### config.mk
export PLATFORM = ihp-sg13g2
export DESIGN_NAME = i2s_tx_module
export DESIGN_NICKNAME = d
export VERILOG_FILES = /design/src/rtl/audio_pkg.sv /design/src/rtl/i2s_clkgen.sv /design/src/rtl/i2s_tx_module.sv
export SDC_FILE = /design/constraint.sdc
export NUM_CORES = 1
export LEC_CHECK = 0
export ABC_AREA = 1
export BUFFER_PORTS_ARGS = -buffer_cell sg13g2_buf_2
export CORE_MARGIN = 20
export CORE_UTILIZATION = 40
export DETAILED_ROUTE_END_ITERATION = 6
export PLACE_DENSITY = 0.7
export SETUP_SLACK_MARGIN = 0.1
export SKIP_LAST_GASP = 1
export SLEW_MARGIN = 20
export SYNTH_ARGS = -nofsm -noshare
export SYNTH_HDL_FRONTEND = slang
export SYNTH_HIERARCHICAL = 1
export SYNTH_SLANG_ARGS = --single-unit
### constraint.sdc
create_clock -name mclk -period 3.8 [get_ports mclk]
set_input_delay 0 -clock mclk [delete_from_list [all_inputs] [get_ports mclk]]
set_output_delay 0 -clock mclk [all_outputs]
set_load 0.03 [all_outputs]
### src/rtl/audio_pkg.sv
// Shared audio-path types and constants for the PCM output stage.
package audio_pkg;

    localparam int SAMPLE_BITS_DEF = 24;
    localparam int MCLK_PER_FS     = 256;

    typedef logic signed [SAMPLE_BITS_DEF-1:0] sample_t;

    typedef struct packed {
        sample_t l;
        sample_t r;
    } stereo_t;

endpackage

### src/rtl/i2s_clkgen.sv
// I2S bit/frame timing: divides mclk into BCLK and counts bits within a frame.
module i2s_clkgen
    import audio_pkg::*;
#(
    parameter int SLOT_BITS = 32,
    parameter int MCLK_DIV  = 4,
    parameter int DIV_W     = $clog2(MCLK_DIV),
    parameter int BIT_W     = $clog2(2*SLOT_BITS)
) (
    input  logic             mclk,
    input  logic             rst,
    output logic             bclk,
    output logic             lrclk,
    output logic [BIT_W-1:0] bit_cnt,
    output logic             fall_tick,
    output logic             frame_last
);

    logic [DIV_W-1:0] div_cnt;

    // BCLK falls (and the next bit starts) on the edge where div_cnt wraps
    assign fall_tick  = (div_cnt == DIV_W'(MCLK_DIV-1));
    assign frame_last = fall_tick && (bit_cnt == BIT_W'(2*SLOT_BITS-1));
    assign bclk       = div_cnt[DIV_W-1];
    assign lrclk      = bit_cnt[BIT_W-1];

    // mclk divider, wraps once per BCLK period
    always_ff @(posedge mclk or negedge rst) begin
        if (!rst) begin
            div_cnt <= '0;
        end else if (fall_tick) begin
            div_cnt <= '0;
        end else begin
            div_cnt <= div_cnt + 1'b1;
        end
    end

    // bit position within the stereo frame, advances on each BCLK falling edge
    always_ff @(posedge mclk or negedge rst) begin
        if (!rst) begin
            bit_cnt <= '0;
        end else if (frame_last) begin
            bit_cnt <= '0;
        end else if (fall_tick) begin
            bit_cnt <= bit_cnt + 1'b1;
        end
    end

endmodule

### src/rtl/i2s_tx_module.sv
// Philips I2S transmitter: latches one stereo frame per sample period and
// shifts it out MSB first, one BCLK after each LRCLK edge, zero-padded.
module i2s_tx_module
    import audio_pkg::*;
#(
    parameter int SAMPLE_BITS = SAMPLE_BITS_DEF,
    parameter int SLOT_BITS   = 32,
    parameter int MCLK_DIV    = 4
) (
    input  logic                          mclk,
    input  logic                          rst,
    input  logic signed [SAMPLE_BITS-1:0] s_left,
    input  logic signed [SAMPLE_BITS-1:0] s_right,
    input  logic                          s_valid,
    output logic                          s_ready,
    output logic                          bclk,
    output logic                          lrclk,
    output logic                          sdata,
    output logic                          underrun
);

    localparam int BIT_W = $clog2(2*SLOT_BITS);
    localparam int K_W   = BIT_W - 1;

    // Frame must exactly fill one sample period, and the word must leave
    // room for the leading I2S delay bit.
    if (MCLK_DIV*2*SLOT_BITS != MCLK_PER_FS) begin : g_bad_ratio
        $error("i2s_tx_module: MCLK_DIV*2*SLOT_BITS must equal %0d", MCLK_PER_FS);
    end
    if (SAMPLE_BITS < 1 || SAMPLE_BITS > SLOT_BITS-1) begin : g_bad_width
        $error("i2s_tx_module: SAMPLE_BITS must be in 1..SLOT_BITS-1");
    end
    if (MCLK_DIV < 2 || (MCLK_DIV & (MCLK_DIV-1)) != 0) begin : g_bad_div
        $error("i2s_tx_module: MCLK_DIV must be a power of two >= 2");
    end

    logic [BIT_W-1:0]              bit_cnt;
    logic [BIT_W-1:0]              bit_nxt;
    logic [K_W-1:0]                k_nxt;
    logic                          lr_nxt;
    logic                          fall_tick;
    logic                          frame_last;
    logic signed [SAMPLE_BITS-1:0] shadow_l;
    logic signed [SAMPLE_BITS-1:0] shadow_r;

    // Bit k of a slot: k=0 is the I2S delay bit, 1..SAMPLE_BITS carry the
    // word MSB first, anything beyond is padding.
    function automatic logic slot_bit(input logic [SAMPLE_BITS-1:0] word,
                                      input logic [K_W-1:0]         k);
        logic b;
        b = 1'b0;
        for (int i = 0; i < SAMPLE_BITS; i++) begin
            if (int'(k) == SAMPLE_BITS - i) begin
                b = word[i];
            end
        end
        return b;
    endfunction

    i2s_clkgen #(
        .SLOT_BITS (SLOT_BITS),
        .MCLK_DIV  (MCLK_DIV)
    ) u_clkgen (
        .mclk       (mclk),
        .rst        (rst),
        .bclk       (bclk),
        .lrclk      (lrclk),
        .bit_cnt    (bit_cnt),
        .fall_tick  (fall_tick),
        .frame_last (frame_last)
    );

    // The frame length is a power of two, so the increment wraps naturally
    assign bit_nxt = bit_cnt + 1'b1;
    assign k_nxt   = bit_nxt[K_W-1:0];
    assign lr_nxt  = bit_nxt[BIT_W-1];
    assign s_ready = frame_last;

    // Capture a whole frame at the boundary; a missing frame becomes silence
    always_ff @(posedge mclk or negedge rst) begin
        if (!rst) begin
            shadow_l <= '0;
            shadow_r <= '0;
        end else if (frame_last) begin
            shadow_l <= s_valid ? s_left  : '0;
            shadow_r <= s_valid ? s_right : '0;
        end
    end

    // Serial data changes only on the BCLK falling edge, for the bit now starting
    always_ff @(posedge mclk or negedge rst) begin
        if (!rst) begin
            sdata <= 1'b0;
        end else if (fall_tick) begin
            sdata <= slot_bit(lr_nxt ? shadow_r : shadow_l, k_nxt);
        end
    end

    // Flag a frame boundary that found no data waiting
    always_ff @(posedge mclk or negedge rst) begin
        if (!rst) begin
            underrun <= 1'b0;
        end else begin
            underrun <= frame_last && !s_valid;
        end
    end

endmodule
### ihp-sg13g2_excerpts/config.mk
# Some lines of ihp-sg13g2/config.mk
# The design's config.mk overrides what is set with ?=.
export DONT_USE_CELLS += \
sg13g2_lgcp_1 \
sg13g2_sighold \
sg13g2_slgcp_1 \
sg13g2_dfrbp_2
export CORE_MARGIN ?= 17.5
export PLACE_DENSITY ?= 0.65
export MIN_ROUTING_LAYER    ?= Metal2
export MAX_ROUTING_LAYER    ?= Metal5
### ihp-sg13g2_excerpts/tech.lef
# Some lines of ihp-sg13g2/lef/sg13g2_tech.lef
LAYER Metal1
  TYPE ROUTING ;
  DIRECTION HORIZONTAL ;
  PITCH 0.42 ;
  WIDTH 0.16 ;
END Metal1
LAYER Metal2
  TYPE ROUTING ;
  DIRECTION VERTICAL ;
  PITCH 0.48 ;
  WIDTH 0.20 ;
END Metal2
LAYER Metal3
  TYPE ROUTING ;
  DIRECTION HORIZONTAL ;
  PITCH 0.42 ;
  WIDTH 0.20 ;
END Metal3
LAYER Metal4
  TYPE ROUTING ;
  DIRECTION VERTICAL ;
  PITCH 0.48 ;
  WIDTH 0.20 ;
END Metal4
LAYER Metal5
  TYPE ROUTING ;
  DIRECTION HORIZONTAL ;
  PITCH 0.42 ;
  WIDTH 0.20 ;
END Metal5
# Some lines of ihp-sg13g2/lef/sg13g2_stdcell.lef
SITE CoreSite
  CLASS CORE ;
  SIZE 0.48 BY 3.78 ;
END CoreSite
### ihp-sg13g2_excerpts/setRC.tcl
# Some lines of ihp-sg13g2/setRC.tcl
# kohm/um and pF/um, for estimates until the routed wires are extracted.
set_layer_rc -layer Metal2 -resistance 2.53519E-03 -capacitance 1.69121E-04
set_layer_rc -layer Metal3 -resistance 1.54329E-03 -capacitance 1.82832E-04
set_layer_rc -layer Metal4 -resistance 6.31424E-04 -capacitance 1.66454E-04
set_layer_rc -layer Metal5 -resistance 6.84051E-04 -capacitance 8.57431E-05
set_wire_rc -signal -resistance 2.07259E-03 -capacitance 1.73072E-04
set_wire_rc -clock -resistance 2.48603E-03 -capacitance 1.44812E-04
### ihp-sg13g2_excerpts/cells.lib
/* Excerpt of the cell library that the flow read, with its values unchanged. It holds, for a
   selection of cell families, the type with the most instances after synthesis of the first run. It
   also covers part of the worst setup path after synthesis of the first run. Delay tables are given
   for some arcs of that path. Everything else is left out. */
/* ihp-sg13g2/lib/sg13g2_stdcell_typ_1p20V_25C.lib */
library (sg13g2_stdcell_typ_1p20V_25C) {
  delay_model : table_lookup;
  capacitive_load_unit (1,pf);
  leakage_power_unit : "1pW";
  time_unit : "1ns";
  voltage_unit : "1V";
  nom_temperature : 25;
  nom_voltage : 1.2;
  operating_conditions (sg13g2_stdcell_typ_1p20V_25C) {
    process : 1;
    temperature : 25;
    voltage : 1.2;
  }
  lu_table_template (TIMING_DELAY_7x7ds1) {
    variable_1 : input_net_transition;
    variable_2 : total_output_net_capacitance;
  }
  cell (sg13g2_buf_1) {
    area : 7.2576;
    pin (X) {
      direction : "output";
      function : "A";
      timing () {
        related_pin : "A";
        timing_sense : positive_unate;
        timing_type : combinational;
        cell_fall (TIMING_DELAY_7x7ds1) {
          index_1 ("0.0186, 0.0966, 0.174, 0.3294, 0.6408, 1.263, 2.5074");
          index_2 ("0.001, 0.0234, 0.039, 0.0648, 0.108, 0.18, 0.3");
          values ( \
            "0.0526983, 0.107891, 0.142774, 0.200168, 0.296146, 0.455843, 0.722237", \
            "0.0854813, 0.142136, 0.177085, 0.234525, 0.330515, 0.491617, 0.756459", \
            "0.105421, 0.163464, 0.198522, 0.256115, 0.352066, 0.511884, 0.778005", \
            "0.132725, 0.194589, 0.229552, 0.287209, 0.383192, 0.54323, 0.809102", \
            "0.16867, 0.237272, 0.27227, 0.32979, 0.425438, 0.585066, 0.851331", \
            "0.212305, 0.292907, 0.329177, 0.387075, 0.482603, 0.641712, 0.908017", \
            "0.262584, 0.362418, 0.402889, 0.463657, 0.559591, 0.719389, 0.985341" \
          );
        }
      }
    }
    pin (A) {
      direction : "input";
      capacitance : 0.00226339;
    }
  }
  cell (sg13g2_dfrbpq_1) {
    area : 48.9888;
    cell_leakage_power : 510.516;
    pin (Q) {
      direction : "output";
      function : "IQ";
      timing () {
        related_pin : "CLK";
        timing_sense : non_unate;
        timing_type : rising_edge;
        cell_rise (TIMING_DELAY_7x7ds1) {
          index_1 ("0.0186, 0.0966, 0.174, 0.3294, 0.6408, 1.263, 2.5074");
          index_2 ("0.001, 0.0234, 0.039, 0.0648, 0.108, 0.18, 0.3");
          values ( \
            "0.156312, 0.221556, 0.264872, 0.336742, 0.456284, 0.655461, 0.98727", \
            "0.193883, 0.259702, 0.303134, 0.374646, 0.494267, 0.693571, 1.02603", \
            "0.219552, 0.28525, 0.328671, 0.400172, 0.519756, 0.718981, 1.05283", \
            "0.258003, 0.323679, 0.367198, 0.438686, 0.558207, 0.75734, 1.0894", \
            "0.313349, 0.378983, 0.422406, 0.494019, 0.613563, 0.812697, 1.14462", \
            "0.389671, 0.455303, 0.498808, 0.570266, 0.689911, 0.889149, 1.22102", \
            "0.492522, 0.55849, 0.601935, 0.673454, 0.793027, 0.992345, 1.32417" \
          );
        }
      }
    }
    pin (CLK) {
      direction : "input";
      capacitance : 0.00276968;
    }
    pin (D) {
      direction : "input";
      capacitance : 0.00141962;
    }
    pin (RESET_B) {
      direction : "input";
      capacitance : 0.00508666;
    }
    ff (IQ,IQN) {
      clear : "RESET_B'";
      clocked_on : "CLK";
      next_state : "D";
    }
  }
  cell (sg13g2_inv_1) {
    area : 5.4432;
    cell_leakage_power : 63.0032;
    pin (Y) {
      direction : "output";
      function : "!(A)";
    }
    pin (A) {
      direction : "input";
      capacitance : 0.00286745;
    }
  }
  cell (sg13g2_nand2_1) {
    area : 7.2576;
    cell_leakage_power : 81.2456;
    pin (Y) {
      direction : "output";
      function : "!(A*B)";
    }
    pin (A) {
      direction : "input";
      capacitance : 0.00288593;
    }
    pin (B) {
      direction : "input";
      capacitance : 0.00297812;
    }
  }
  cell (sg13g2_nand3_1) {
    area : 9.072;
    pin (Y) {
      direction : "output";
      function : "!(A*B*C)";
      timing () {
        related_pin : "B";
        timing_sense : negative_unate;
        timing_type : combinational;
        cell_fall (TIMING_DELAY_7x7ds1) {
          index_1 ("0.0186, 0.0966, 0.174, 0.3294, 0.6408, 1.263, 2.5074");
          index_2 ("0.001, 0.0234, 0.039, 0.0648, 0.108, 0.18, 0.3");
          values ( \
            "0.0533148, 0.188643, 0.281644, 0.435409, 0.692412, 1.12095, 1.83511", \
            "0.0793009, 0.223065, 0.316535, 0.470481, 0.727995, 1.15692, 1.87092", \
            "0.0964369, 0.254611, 0.349713, 0.504202, 0.761771, 1.19054, 1.9057", \
            "0.119542, 0.308527, 0.411013, 0.569884, 0.82877, 1.25777, 1.97299", \
            "0.151558, 0.395689, 0.514605, 0.689952, 0.960926, 1.39386, 2.10871", \
            "0.19783, 0.52577, 0.675432, 0.886294, 1.19177, 1.65365, 2.38264", \
            "0.268195, 0.709684, 0.911292, 1.18024, 1.55747, 2.09096, 2.88425" \
          );
        }
      }
    }
    pin (A) {
      direction : "input";
      capacitance : 0.00287977;
    }
    pin (B) {
      direction : "input";
      capacitance : 0.00300949;
    }
    pin (C) {
      direction : "input";
      capacitance : 0.00297917;
    }
  }
}
# After elaboration in Yosys (flattened, before gate mapping)
# Cells that the tools add are included.
[classes]
n_addsub = 2
n_eq_ne = 26
n_mux = 30
reduce_logical = 4
[ops]
columns = ["operator", "n"]
rows = [
  ["equality test 5 bit (second input constant)", 16],
  ["2-to-1 mux 24 bit", 3],
  ["equality test 5 x 4 -> 1 bit (second input constant)", 5],
  ["2-to-1 mux 1 bit", 24],
  ["2-to-1 mux 6 bit", 2],
  ["equality test 5 x 3 -> 1 bit (second input constant)", 2],
  ["adder 6 x 1 -> 6 bit (second input constant)", 1],
  ["equality test 6 bit (second input constant)", 1],
  ["equality test 5 x 2 -> 1 bit (second input constant)", 1],
  ["adder 2 x 1 -> 2 bit (second input constant)", 1],
  ["equality test 2 bit (second input constant)", 1],
  ["logical AND 1 bit", 2],
  ["2-to-1 mux 2 bit", 1],
  ["nonzero test 2 bit", 1],
  ["logical NOT 1 bit", 1],
]
[totals]
reg_bits = 58
input_bits = 51
output_inout_bits = 5
elab_cells = 68

# Depth between registers and ports, before layout
# Gate-level depths: netlist of the first run.
[logic_depth]
depth_word = 26
mapped_depth = 15
ltp_nobuf = 15

# By module
# Netlist of the first run, hierarchy kept.
[by_module_without_submodules]
columns = ["mod", "n_inst", "cells_per_inst", "area_per_inst_um2", "seq_area_each_um2"]
rows = [
  ["i2s_tx_module", 1, 340, 4757.2, 2449.4],
  ["i2s_clkgen", 1, 31, 607.8, 391.9],
]

# Worst setup path before layout of the first run
# Ideal clock, no wire load.
[synth_path]
path_type = "reg2reg"
startpoint = "reg u_clkgen.bit_cnt[0]"
endpoint = "reg shadow_l[0]"
setup_ns = 0.130
arrival_time_ns = 1.447
required_ns = 3.670
setup_slack_ns = 2.223
path_stages_with_launch = 10
path_buffers = 3
synth_period_minus_slack_ns = 1.577
path_cell_list = "dfrbpq_1 -> nand3_1 -> nor2_2 -> nand3_1 -> nor2_1 -> buf_1 -> nand2_1 -> buf_1 -> buf_1 -> o21ai_1"
[synth_via]
elab_chain_len = 2
[synth_lines]
columns = ["element", "line", "rtl"]
rows = [
  ["start, declared", "i2s_clkgen.sv:14", "output logic [BIT_W-1:0] bit_cnt,"],
  ["start signal, assigned", "i2s_clkgen.sv:45", "bit_cnt <= bit_cnt + 1'b1;"],
  ["equality test 6 bit", "i2s_clkgen.sv:23", "assign frame_last = fall_tick && (bit_cnt == BIT_W'(2*SLOT_BITS-1));"],
  ["logical AND 1 bit", "i2s_clkgen.sv:23", ""],
  ["via s_ready", "i2s_tx_module.sv:15", "output logic s_ready,"],
  ["end signal, assigned", "i2s_tx_module.sv:85", "shadow_l <= s_valid ? s_left : '0;"],
  ["end, declared", "i2s_tx_module.sv:43", "logic signed [SAMPLE_BITS-1:0] shadow_l;"],
]
# The timed path passes the listed nets, and every way through them passes these cells.
# A chain may end at the register's enable or synchronous reset.

# Final worst setup path of the first run
[layout_path]
startpoint = "reg u_clkgen.bit_cnt[1]"
endpoint = "reg shadow_r[17]"
[layout_via]
elab_chain_len = 2
[layout_lines]
columns = ["element", "line", "rtl"]
rows = [
  ["equality test 6 bit", "i2s_clkgen.sv:23", ""],
  ["logical AND 1 bit", "i2s_clkgen.sv:23", ""],
  ["end signal, assigned", "i2s_tx_module.sv:86", "shadow_r <= s_valid ? s_right : '0;"],
  ["end, declared", "i2s_tx_module.sv:44", "logic signed [SAMPLE_BITS-1:0] shadow_r;"],
]
# Every way passes these cells.

# Cells and area after synthesis of the first run, for the excerpt's cell types
[synth_cell_usage]
columns = ["cell_type", "n", "area_um2"]
rows = [
  ["nand2_1", 66, 479.0],
  ["inv_1", 63, 342.9],
  ["dfrbpq_1", 58, 2841.4],
  ["nand3_1", 31, 281.2],
  ["buf_1", 12, 87.1],
  ["types not in the excerpt (19)", 141, 1333.4],
  ["total", 371, 5365.0],
]

# Cell delays on the worst setup path before layout of the first run
# Ideal clock, no wire load.
[synth_path_start]
path_type = "reg2reg"
launch_clk_at_ns = 0.0000
[synth_path_arcs]
columns = ["cell_type", "pins", "edge_in_out", "input_transition_ns", "fanout", "load_pF", "cell_delay_ns", "out_arrival_ns"]
rows = [
  ["dfrbpq_1", "CLK->Q", "rise->rise", 0.0000, 10, 0.0360, 0.2474, 0.2474],
  ["nand3_1", "B->Y", "rise->fall", 0.1535, 2, 0.0109, 0.1598, 0.4072],
  ["nor2_2", "B->Y", "fall->rise", 0.1303, 2, 0.0059, 0.0758, 0.4829],
  ["nand3_1", "A->Y", "rise->fall", 0.0617, 2, 0.0057, 0.0879, 0.5708],
  ["nor2_1", "B->Y", "fall->rise", 0.0844, 2, 0.0323, 0.2491, 0.8199],
  ["buf_1", "A->X", "rise->rise", 0.2796, 8, 0.0230, 0.1913, 1.0112],
  ["nand2_1", "B->Y", "rise->fall", 0.1042, 1, 0.0022, 0.0670, 1.0782],
  ["buf_1", "A->X", "fall->fall", 0.0354, 9, 0.0256, 0.1202, 1.1984],
  ["buf_1", "A->X", "fall->fall", 0.0866, 10, 0.0315, 0.1560, 1.3544],
  ["o21ai_1", "A2->Y", "fall->rise", 0.1045, 1, 0.0014, 0.0930, 1.4474],
]
[synth_path_end]
arrival_time_ns = 1.4474
required_ns = 3.6699
setup_slack_ns = 2.2225

==> results.json, run 1 <==
{
  "grt.total_usage_pct": 6.81,
  "layout_min_cycle_time_ns": 1.80,
  "antenna_cells": 0,
  "syn_area_per_cell_sq_um": 14.5,
  "ctsResizeCount": 0,
  "power_leakage_nw": 388,
  "cts_max_path_buffers": 2,
  "numClockSinks": 58,
  "drv_fanout": 1,
  "grt_first_pass_wirelength_microns": 18500,
  "die_h_microns": 156,
  "critPathLaunchType": "flop",
  "first_pass_iters": 5,
  "die_x_microns": 156,
  "ys_ff_latch": 58,
  "tightest_slew_ns": 0.304,
  "gr-total-overflow": 0,
  "status": "finished with violations",
  "worstHoldPathType": "in2reg",
  "crit_slowest_cell": "dlygate4sd3_1",
  "num_rows": 29,
  "via_per_inst": 5.42,
  "max_freq_mhz": 556,
  "use_metal4_pct": 0,
  "synth-seq-area-share_pct": 53.0,
  "crit_required_ns": 3.99,
  "violations": "fanout limit",
  "post-route-period-util_pct": 47.4,
  "h-tree-depth": 4,
  "nets": 568,
  "netlist_instances": 371,
  "dpl.hpwl_microns": 8620,
  "arrival_ns": 1.99,
  "fillCellCount": 693,
  "start_util_pct": 42.5,
  "synthToLayoutAreaGrowth_pct": 36.1,
  "end_kind": "flop",
  "busiest_layer": "Metal2",
  "grt_pass1_vias": 3041,
  "ant_nets": 0,
  "antenna_found_initial": 0,
  "gp_congestion": 0.506,
  "taps": 0,
  "whs_ns": 0.213,
  "cp_common_cell": "nand3_1",
  "finClkSkew_ns": 0.00268,
  "yosysTopAreaCell": "dfrbpq_1",
  "routedWlPerCell_microns": 22.2,
  "path_buf_inv": 3,
  "cp_slowest_stage_delay_ns": 0.41,
  "use_metal3_pct": 10.9,
  "rsz0062_at_grt": "no",
  "mostFrequentLayoutCells": "inv_1, nand2_1, dfrbpq_1, dlygate4sd3_1, buf_2",
  "clk_pin_slew_ns": 0.03,
  "ioPinCount": 56,
  "synth_cell_types": 24,
  "finalSetupViolations": 0,
  "fin_tns_setup_ns": 0,
  "maxSlewHeadroom_pct": 87.9,
  "slew_violations": 0,
  "die_area_sq_um": 24300,
  "crit_fanout": 8,
  "num_vias": 2825,
  "syn-cell-area_sq_um": 5370,
  "drt_iter0_drc": 102,
  "yosysWarnings": 4,
  "metal2_usage_pct": 17.0,
  "synthTopCellsByArea": "dfrbpq_1, nand2_1, o21ai_1",
  "hold_viol": 0,
  "cp_top_family": "buffers and inverters",
  "power_density_nw_per_um2": 179,
  "portBuffers": 55,
  "floorplan.core_area_sq_um": 12600,
  "routed_wl_microns": 11500,
  "cts_root_buf": "buf_4",
  "criticalPathCategory": "reg2reg",
  "grt_max_degree": 17,
  "syn_nets": 422,
  "drc": 0,
  "drive_above_1_share_pct": 17.7,
  "path_cells": "nand3_1, nor2_2, nand3_1, nor2_1, buf_1, buf_1, nand3_1, dlygate4sd3_1, o21ai_1",
  "tritoncts": "built",
  "peakVddDrop_mv": 3.34,
  "max_cap_violations": 0,
  "mostFrequentLayoutCell": "inv_1",
  "cts_buffers": 17,
  "synth_top_cell_area_share_pct": 53.0,
  "power_mw": 1.31,
  "clock_latency_ns": 0.33
}
-- worst reg2reg max path: cells and delay by family (launching register included) --
kind	cells	stage delay (ns)
AOI/OAI and AO/OA	1	0.06
buffers and inverters	3	0.77
and+or+nand+nor	5	0.60
DFF	1	0.23
-- per-stage QoR --
step,area (sq um),std cells,setup slack (ns),util (%)
after global placement,5960,442,2.16,47.2
after detailed placement,5960,442,2.07,47.2
after global routing,7300,521,1.87,57.8
after floorplan,5370,371,2.22,-
after CTS,7300,521,2.06,57.8
final,7300,521,2.00,57.8
-- power by group --
part	switching (mW)	internal [mW]	total (mW)
sequential	0	0.746	0.746
combinational	0.0214	0.0432	0.0646
clock	0.178	0.321	0.499
total	0.199	1.11	1.31
-- logic make-up (layout without fill, tap and decap cells) --
group / Yosys count / count (layout) / synth area share, %
AOI/OAI and AO/OA: 67 / 67 / 11.6
xor gates and xnor gates: 5 / 5 / 1.35
buffers and inverters: 79 / 229 / 8.86
DFF: 58 / 58 / 53.0
and+or+nand+nor: 162 / 162 / 25.2
-- final timing paths --
path / cells after the start / endpoint / start / slack, ns
worst min register to register: 1 / u_clkgen/div_cnt[0] / u_clkgen/div_cnt[0] / 0.28
max in group asynchronous: 5 / shadow_r[6] / rst / 2.80
min in group asynchronous: 2 / shadow_r[12] / rst / 0.26
worst max register to register: 9 / shadow_r[17] / u_clkgen/bit_cnt[1] / 2.00
worst max-delay path: 9 / shadow_r[17] / u_clkgen/bit_cnt[1] / 2.00
worst min-delay path: 4 / shadow_r[9] / s_right[9] / 0.21
-- Yosys cell counts, drive strengths merged --
| library cell | count |
|---|---|
| a21oi | 10 |
| a22oi | 5 |
| and2 | 2 |
| buf | 13 |
| dfrbpq | 58 |
| inv | 66 |
| nand2 | 76 |
| nand2b | 2 |
| nand3 | 31 |
| nand4 | 4 |
| nor2 | 32 |
| nor2b | 6 |
| nor3 | 7 |
| nor4 | 2 |
| o21ai | 52 |
| xnor2 | 3 |
| xor2 | 2 |
-- flip-flops by register name, summed over array words and instances (netlist names) --
name / cells
shadow_l: 24
shadow_r: 24
u_clkgen/bit_cnt: 6
u_clkgen/div_cnt: 2
sdata: 1
underrun: 1
-- metal layers --
metal / vias up / routed length (microns)
Metal5: - / 0
Metal3: 52 / 5080
Metal1: 1525 / -
Metal4: 0 / 213
Metal2: 1248 / 6260
-- area by class of cell --
cell class,instances,area [sq um],area share [%]
inverter,66,365,4.99
sequential,58,2840,38.9
clock inverter,6,32.7,0.447
timing repair buffer,140,1620,22.2
multi-input combinational,234,2050,28.0
clock buffer,17,392,5.37
-- timing repair --
item,4_1_cts,5_1_grt
setup buffers,0,0
hold buffers,56,0
hold endpoints to repair,53,0
Note: power is estimated with default switching activity, not from simulation.
==> run 2, diff against run 1 <==
--- a/config.mk
+++ b/config.mk
@@ -10,7 +10,7 @@
 export CORE_MARGIN = 20
 export CORE_UTILIZATION = 40
 export DETAILED_ROUTE_END_ITERATION = 6
-export PLACE_DENSITY = 0.7
+export PLACE_DENSITY = 0.72
 export SETUP_SLACK_MARGIN = 0.1
 export SKIP_LAST_GASP = 1
 export SLEW_MARGIN = 20
==> constraint.sdc (replaced) <==
create_clock -name mclk -period 1.6 [get_ports mclk]
set_input_delay 0 -clock mclk [delete_from_list [all_inputs] [get_ports mclk]]
set_output_delay 0 -clock mclk [all_outputs]
set_load 0.03 [all_outputs]
==> run 2 against run 1 <==
Effect of this change:
- the run still ends with fanout limit unresolved
- wire length up 4.8%
- core utilization increased by 1.6 points
- sequential cell count unchanged
- worst hold slack got worse by 0.0016 ns
- critical path depth rose by 3
- via count grew 6.5%
- global-route usage hardly changed
- non-clock buffer count is 22 higher
- register-to-register slack worse by 1.9 ns
==> results.json, run 2 (same netlist as run 1, synthesis figures left out) <==
{
  "numPlacedInstances": 453,
  "finalSetupViolations": 0,
  "finClkSkew_ns": 0.00912,
  "fin_tns_setup_ns": 0,
  "max_freq_mhz": 685,
  "grt_pass1_vias": 3026,
  "power_mw": 3.13,
  "dpl.hpwl_microns": 8890,
  "critPathLaunchType": "flop",
  "max_cap_violations": 0,
  "crit_required_ns": 1.81,
  "clock_latency_ns": 0.34,
  "synthToLayoutAreaGrowth_pct": 39.8,
  "finish.instance_area_sq_um": 7500,
  "arrival_ns": 1.67,
  "numClockSinks": 58,
  "post-route-period-util_pct": 91.2,
  "num_vias": 3008,
  "whs_ns": 0.211,
  "routedWlPerCell_microns": 22.3,
  "gr-total-overflow": 0,
  "crit_slowest_cell": "dfrbpq_2",
  "slew_violations": 0,
  "die_x_microns": 156,
  "floorplan.core_area_sq_um": 12600,
  "hold-path-endpoint": "shadow_r[6]",
  "routed_wl_microns": 12100,
  "violations": "fanout limit",
  "power_leakage_nw": 377,
  "start_util_pct": 42.5,
  "h-tree-depth": 4,
  "drc": 0,
  "power_density_nw_per_um2": 417,
  "cts_max_path_buffers": 2,
  "ant_nets": 0,
  "status": "finished with violations",
  "hold_path_depth": 4,
  "cts_buffers": 17,
  "first_pass_iters": 4,
  "die_area_sq_um": 24300,
  "drv_fanout": 1,
  "grt.total_usage_pct": 6.79,
  "antenna_cells": 0,
  "peakVddDrop_mv": 5.93,
  "cp_common_cell": "nand2_2",
  "nets": 590,
  "hold_viol": 0,
  "tightest_slew_ns": 0.307,
  "layout_min_cycle_time_ns": 1.46,
  "maxSlewHeadroom_pct": 87.8,
  "rsz0062_at_grt": "yes",
  "ioPinCount": 56,
  "num_rows": 29,
  "rr_endpoint": "sdata",
  "die_h_microns": 156,
  "top_regs": "shadow_l (24), shadow_r (24), u_clkgen/bit_cnt (6)",
  "mostFrequentLayoutCell": "inv_1",
  "gp_congestion": 0.503,
  "grt_first_pass_wirelength_microns": 18400,
  "cp_slowest_stage_delay_ns": 0.22,
  "wl_metal4_microns": 400,
  "fin_cells": 543,
  "drive_above_1_share_pct": 21.0,
  "taps": 0,
  "via_per_inst": 5.54,
  "reg2reg_slack_ns": 0.14,
  "dr_wl_metal3_microns": 5330,
  "fillCellCount": 687,
  "worstHoldPathType": "in2reg",
  "criticalPathCategory": "reg2reg",
  "dpl_cell_area_sq_um": 6060,
  "clk_pin_slew_ns": 0.03,
  "r2r_start": "u_clkgen/bit_cnt[1]",
  "portBuffers": 55,
  "grt_max_degree": 17,
  "crit_fanout": 6,
  "antenna_found_initial": 0,
  "metal2_length_microns": 6380,
  "path_cells": "nand2_2, nor3_2, nand2_2, nand2_2, nand2_2, buf_2, o21ai_1, a21oi_1, nor2_2, nand3_1, nand2_1, a21oi_2",
  "hp-start": "s_right[6]",
  "end_kind": "flop",
  "mostFrequentLayoutCells": "inv_1, nand2_1, buf_2, dfrbpq_1, o21ai_1",
  "tritoncts": "built",
  "cts_root_buf": "buf_4",
  "drt_iter0_drc": 119,
  "ff2ff_path_depth": 12
}
## run 2: cell type report
class                           instances  area, sq um  area share [%]
Clock inverter                          6         32.7           0.435
Clock buffer                           17          392            5.22
Sequential cell                        58         2840            37.9
Inverter                               66          365            4.86
Timing Repair Buffer                  162         1790            23.9
Multi-Input combinational cell        234         2070            27.6
## run 2: timing repair
action,CTS,global route
cloned,0,0
resized for setup,1,20
setup endpoints to repair,3,34
hold buffers,50,0
pin swaps,1,11
setup buffers,0,17
endpoints found under the hold margin,52,0
## run 2: critical path: cells and delay by family, from the launching register on
| family | cells | cell delay (ns) |
|---|---|---|
| AOI/OAI and AO/OA | 3 | 0.19 |
| buffers and inverters | 1 | 0.12 |
| and+or+nand+nor | 8 | 0.81 |
| DFF | 1 | 0.22 |
## run 2: worst max path at each step
stage,start,end,slack [ns],cells past startpoint
2_1_floorplan,u_clkgen/bit_cnt[0],shadow_l[0],0.12,9
3_3_place_gp,u_clkgen/bit_cnt[1],sdata,0.16,12
3_5_place_dp,u_clkgen/bit_cnt[2],shadow_l[15],0.11,9
4_1_cts,u_clkgen/bit_cnt[2],s_ready,0.12,7
5_1_grt,u_clkgen/bit_cnt[1],sdata,0.03,12
6_report,u_clkgen/bit_cnt[1],sdata,0.14,12
## run 2: report_power, final
| part | internal, mW | switching, mW | total [mW] |
|---|---|---|---|
| clock | 0.763 | 0.439 | 1.20 |
| combinational | 0.105 | 0.0502 | 0.155 |
| sequential | 1.77 | 0 | 1.77 |
| total | 2.64 | 0.489 | 3.13 |
## run 2: metrics by stage
stage | util, % | worst slack, ns
CTS | 57.8 | 0.123
floorplan | - | 0.119
detailed placement | 48.0 | 0.106
global route | 59.4 | 0.0346
finish | 59.4 | 0.141
global placement | 48.0 | 0.159
## run 2: metal layers
layer	up-vias	part of all wire (%)	track usage, %
Metal1	1567	-	-
Metal2	1352	53	16.9
Metal3	89	44	10.9
Metal4	0	3.3	0
Metal5	-	0	0
==> run 3, diff against run 2 <==
--- a/config.mk
+++ b/config.mk
@@ -11,6 +11,7 @@
 export CORE_UTILIZATION = 40
 export DETAILED_ROUTE_END_ITERATION = 6
 export PLACE_DENSITY = 0.72
+export REMOVE_ABC_BUFFERS = 1
 export SETUP_SLACK_MARGIN = 0.1
 export SKIP_LAST_GASP = 1
 export SLEW_MARGIN = 20
==> run 3 against run 2 <==
Effect of this change:
- the run still ends with fanout limit unresolved
- sequential cell count unchanged
- setup slack better by 0.047 ns
- combinational power barely moved
- sequential power barely moved
- largest power group unchanged
- global-route usage shrank 0.33 points
==> results.json, run 3 (same netlist as run 1, synthesis figures left out) <==
{
  "worst_slack_ns": 0.188,
  "power_density_nw_per_um2": 420,
  "grt_max_degree": 17,
  "ioPinCount": 56,
  "power_frac_comb_pct": 4.9,
  "num_vias": 2775,
  "mostFrequentLayoutCells": "inv_1, nand2_1, buf_2, dfrbpq_1, o21ai_1",
  "nets": 579,
  "multi_input_area_sq_um": 2060,
  "mostFrequentLayoutCell": "inv_1",
  "h-tree-depth": 4,
  "floorplan.core_area_sq_um": 12600,
  "start_util_pct": 42.5,
  "taps": 0,
  "status": "finished with violations",
  "routed_wl_microns": 11300,
  "slew_violations": 0,
  "worstHoldPathType": "in2reg",
  "clock_latency_ns": 0.33,
  "whs_ns": 0.211,
  "rsz0062_at_grt": "yes",
  "end_kind": "flop",
  "p_seq_share_pct": 57.0,
  "die_x_microns": 156,
  "num_rows": 29,
  "gr-total-overflow": 0,
  "post-route-period-util_pct": 88.3,
  "tightest_slew_ns": 0.295,
  "max_cap_violations": 0,
  "crit_fanout": 8,
  "drive_above_1_share_pct": 19.2,
  "synthToLayoutAreaGrowth_pct": 38.0,
  "portBuffers": 55,
  "finish.instance_area_sq_um": 7400,
  "cts_root_buf": "buf_4",
  "layout_min_cycle_time_ns": 1.41,
  "power_mw": 3.11,
  "hold_viol": 0,
  "grt_first_pass_wirelength_microns": 17600,
  "fillCellCount": 675,
  "preCtsSetupSlack_ns": 0.125,
  "p_int_mw": 2.64,
  "power_switching_mw": 0.471,
  "gp_congestion": 0.502,
  "peakVddDrop_mv": 17.1,
  "grt_pass1_vias": 2931,
  "fin_tns_setup_ns": 0,
  "finalSetupViolations": 0,
  "dpl_cell_area_sq_um": 6040,
  "max_freq_mhz": 708,
  "drt_iter0_drc": 88,
  "power_frac_clock_pct": 38.1,
  "arrival_ns": 1.61,
  "crit_required_ns": 1.80,
  "die_h_microns": 156,
  "first_pass_iters": 4,
  "routedWlPerCell_microns": 21.3,
  "violations": "fanout limit",
  "power_leakage_nw": 386,
  "seqCellArea_sq_um": 2840,
  "finClkSkew_ns": 0.00509,
  "maxSlewHeadroom_pct": 88.2,
  "drc": 0,
  "dpl.hpwl_microns": 8470,
  "antenna_cells": 0,
  "via_per_inst": 5.22,
  "cts_max_path_buffers": 2,
  "antenna_found_initial": 0,
  "criticalPathCategory": "reg2reg",
  "ant_nets": 0,
  "numClockSinks": 58,
  "grt.total_usage_pct": 6.46,
  "tritoncts": "built",
  "drv_fanout": 1,
  "power_switching_share_pct": 15.1,
  "top_regs": "shadow_l (24), shadow_r (24), u_clkgen/bit_cnt (6)",
  "cts_buffers": 17,
  "clk_pin_slew_ns": 0.03,
  "die_area_sq_um": 24300,
  "critPathLaunchType": "flop"
}
[run 3: what timing repair did]
| action | 4_1_cts | 5_1_grt |
|---|---|---|
| setup buffers | 1 | 8 |
| cloned | 0 | 0 |
| gates resized for setup | 4 | 10 |
| setup endpoints to repair | 2 | 3 |
| pin swaps | 1 | 2 |
| hold buffers | 51 | 0 |
| hold endpoints to repair | 53 | 0 |
[run 3: path summary, 6_finish.rpt]
path                                      from                  end  slack [ns]  depth (start not counted)
min in group asynchronous                  rst         shadow_r[15]        0.27                          2
max in group asynchronous                  rst         shadow_l[11]        0.82                          4
max reg2reg                u_clkgen/bit_cnt[2]         shadow_r[12]        0.19                         11
min                                s_right[16]         shadow_r[16]        0.21                          4
max                        u_clkgen/bit_cnt[2]         shadow_r[12]        0.19                         11
min reg2reg                u_clkgen/div_cnt[0]  u_clkgen/div_cnt[0]        0.28                          1
[run 3: metrics by stage]
step | util (%) | instances
finish | 58.6 | 532
global route | 58.6 | 532
CTS | 57.9 | 525
detailed placement | 47.8 | 450
global placement | 47.8 | 450
floorplan | - | 358
[run 3: power by group through the flow]
stage                     Sequential [mW]  Combinational [mW]  Clock [mW]
after detailed placement             1.79              0.0784           0
after CTS                            1.77               0.152        1.21
after floorplan                      1.79             0.00925           0
after global routing                 1.77               0.165        1.27
after global placement               1.79              0.0775           0
final                                1.77               0.153        1.18
[run 3: metal layers]
| layer | vias up | wire (microns) | global-route usage (%) |
|---|---|---|---|
| Metal1 | 1547 | - | - |
| Metal2 | 1193 | 5950 | 15.9 |
| Metal3 | 35 | 5200 | 10.6 |
| Metal4 | 0 | 162 | 0 |
| Metal5 | - | 0 | 0 |
[run 3: cell type report]
cell class / count / share of cell area, %
sequential: 58 / 38.4
multi-input combinational: 234 / 27.8
timing repair buffer: 151 / 23.2
clock buffer: 17 / 5.29
inverter: 66 / 4.93
clock inverter: 6 / 0.441
[run 3: worst max-delay path, stage by stage, from the launching register on]
cell      delay, ns
dfrbpq_2       0.20
buf_8          0.08
nand3_1        0.12
nor2_2         0.08
nand3_1        0.12
nor2_2         0.08
buf_1          0.07
buf_1          0.07
nand2_1        0.05
buf_2          0.14
buf_1          0.16
o21ai_1        0.10
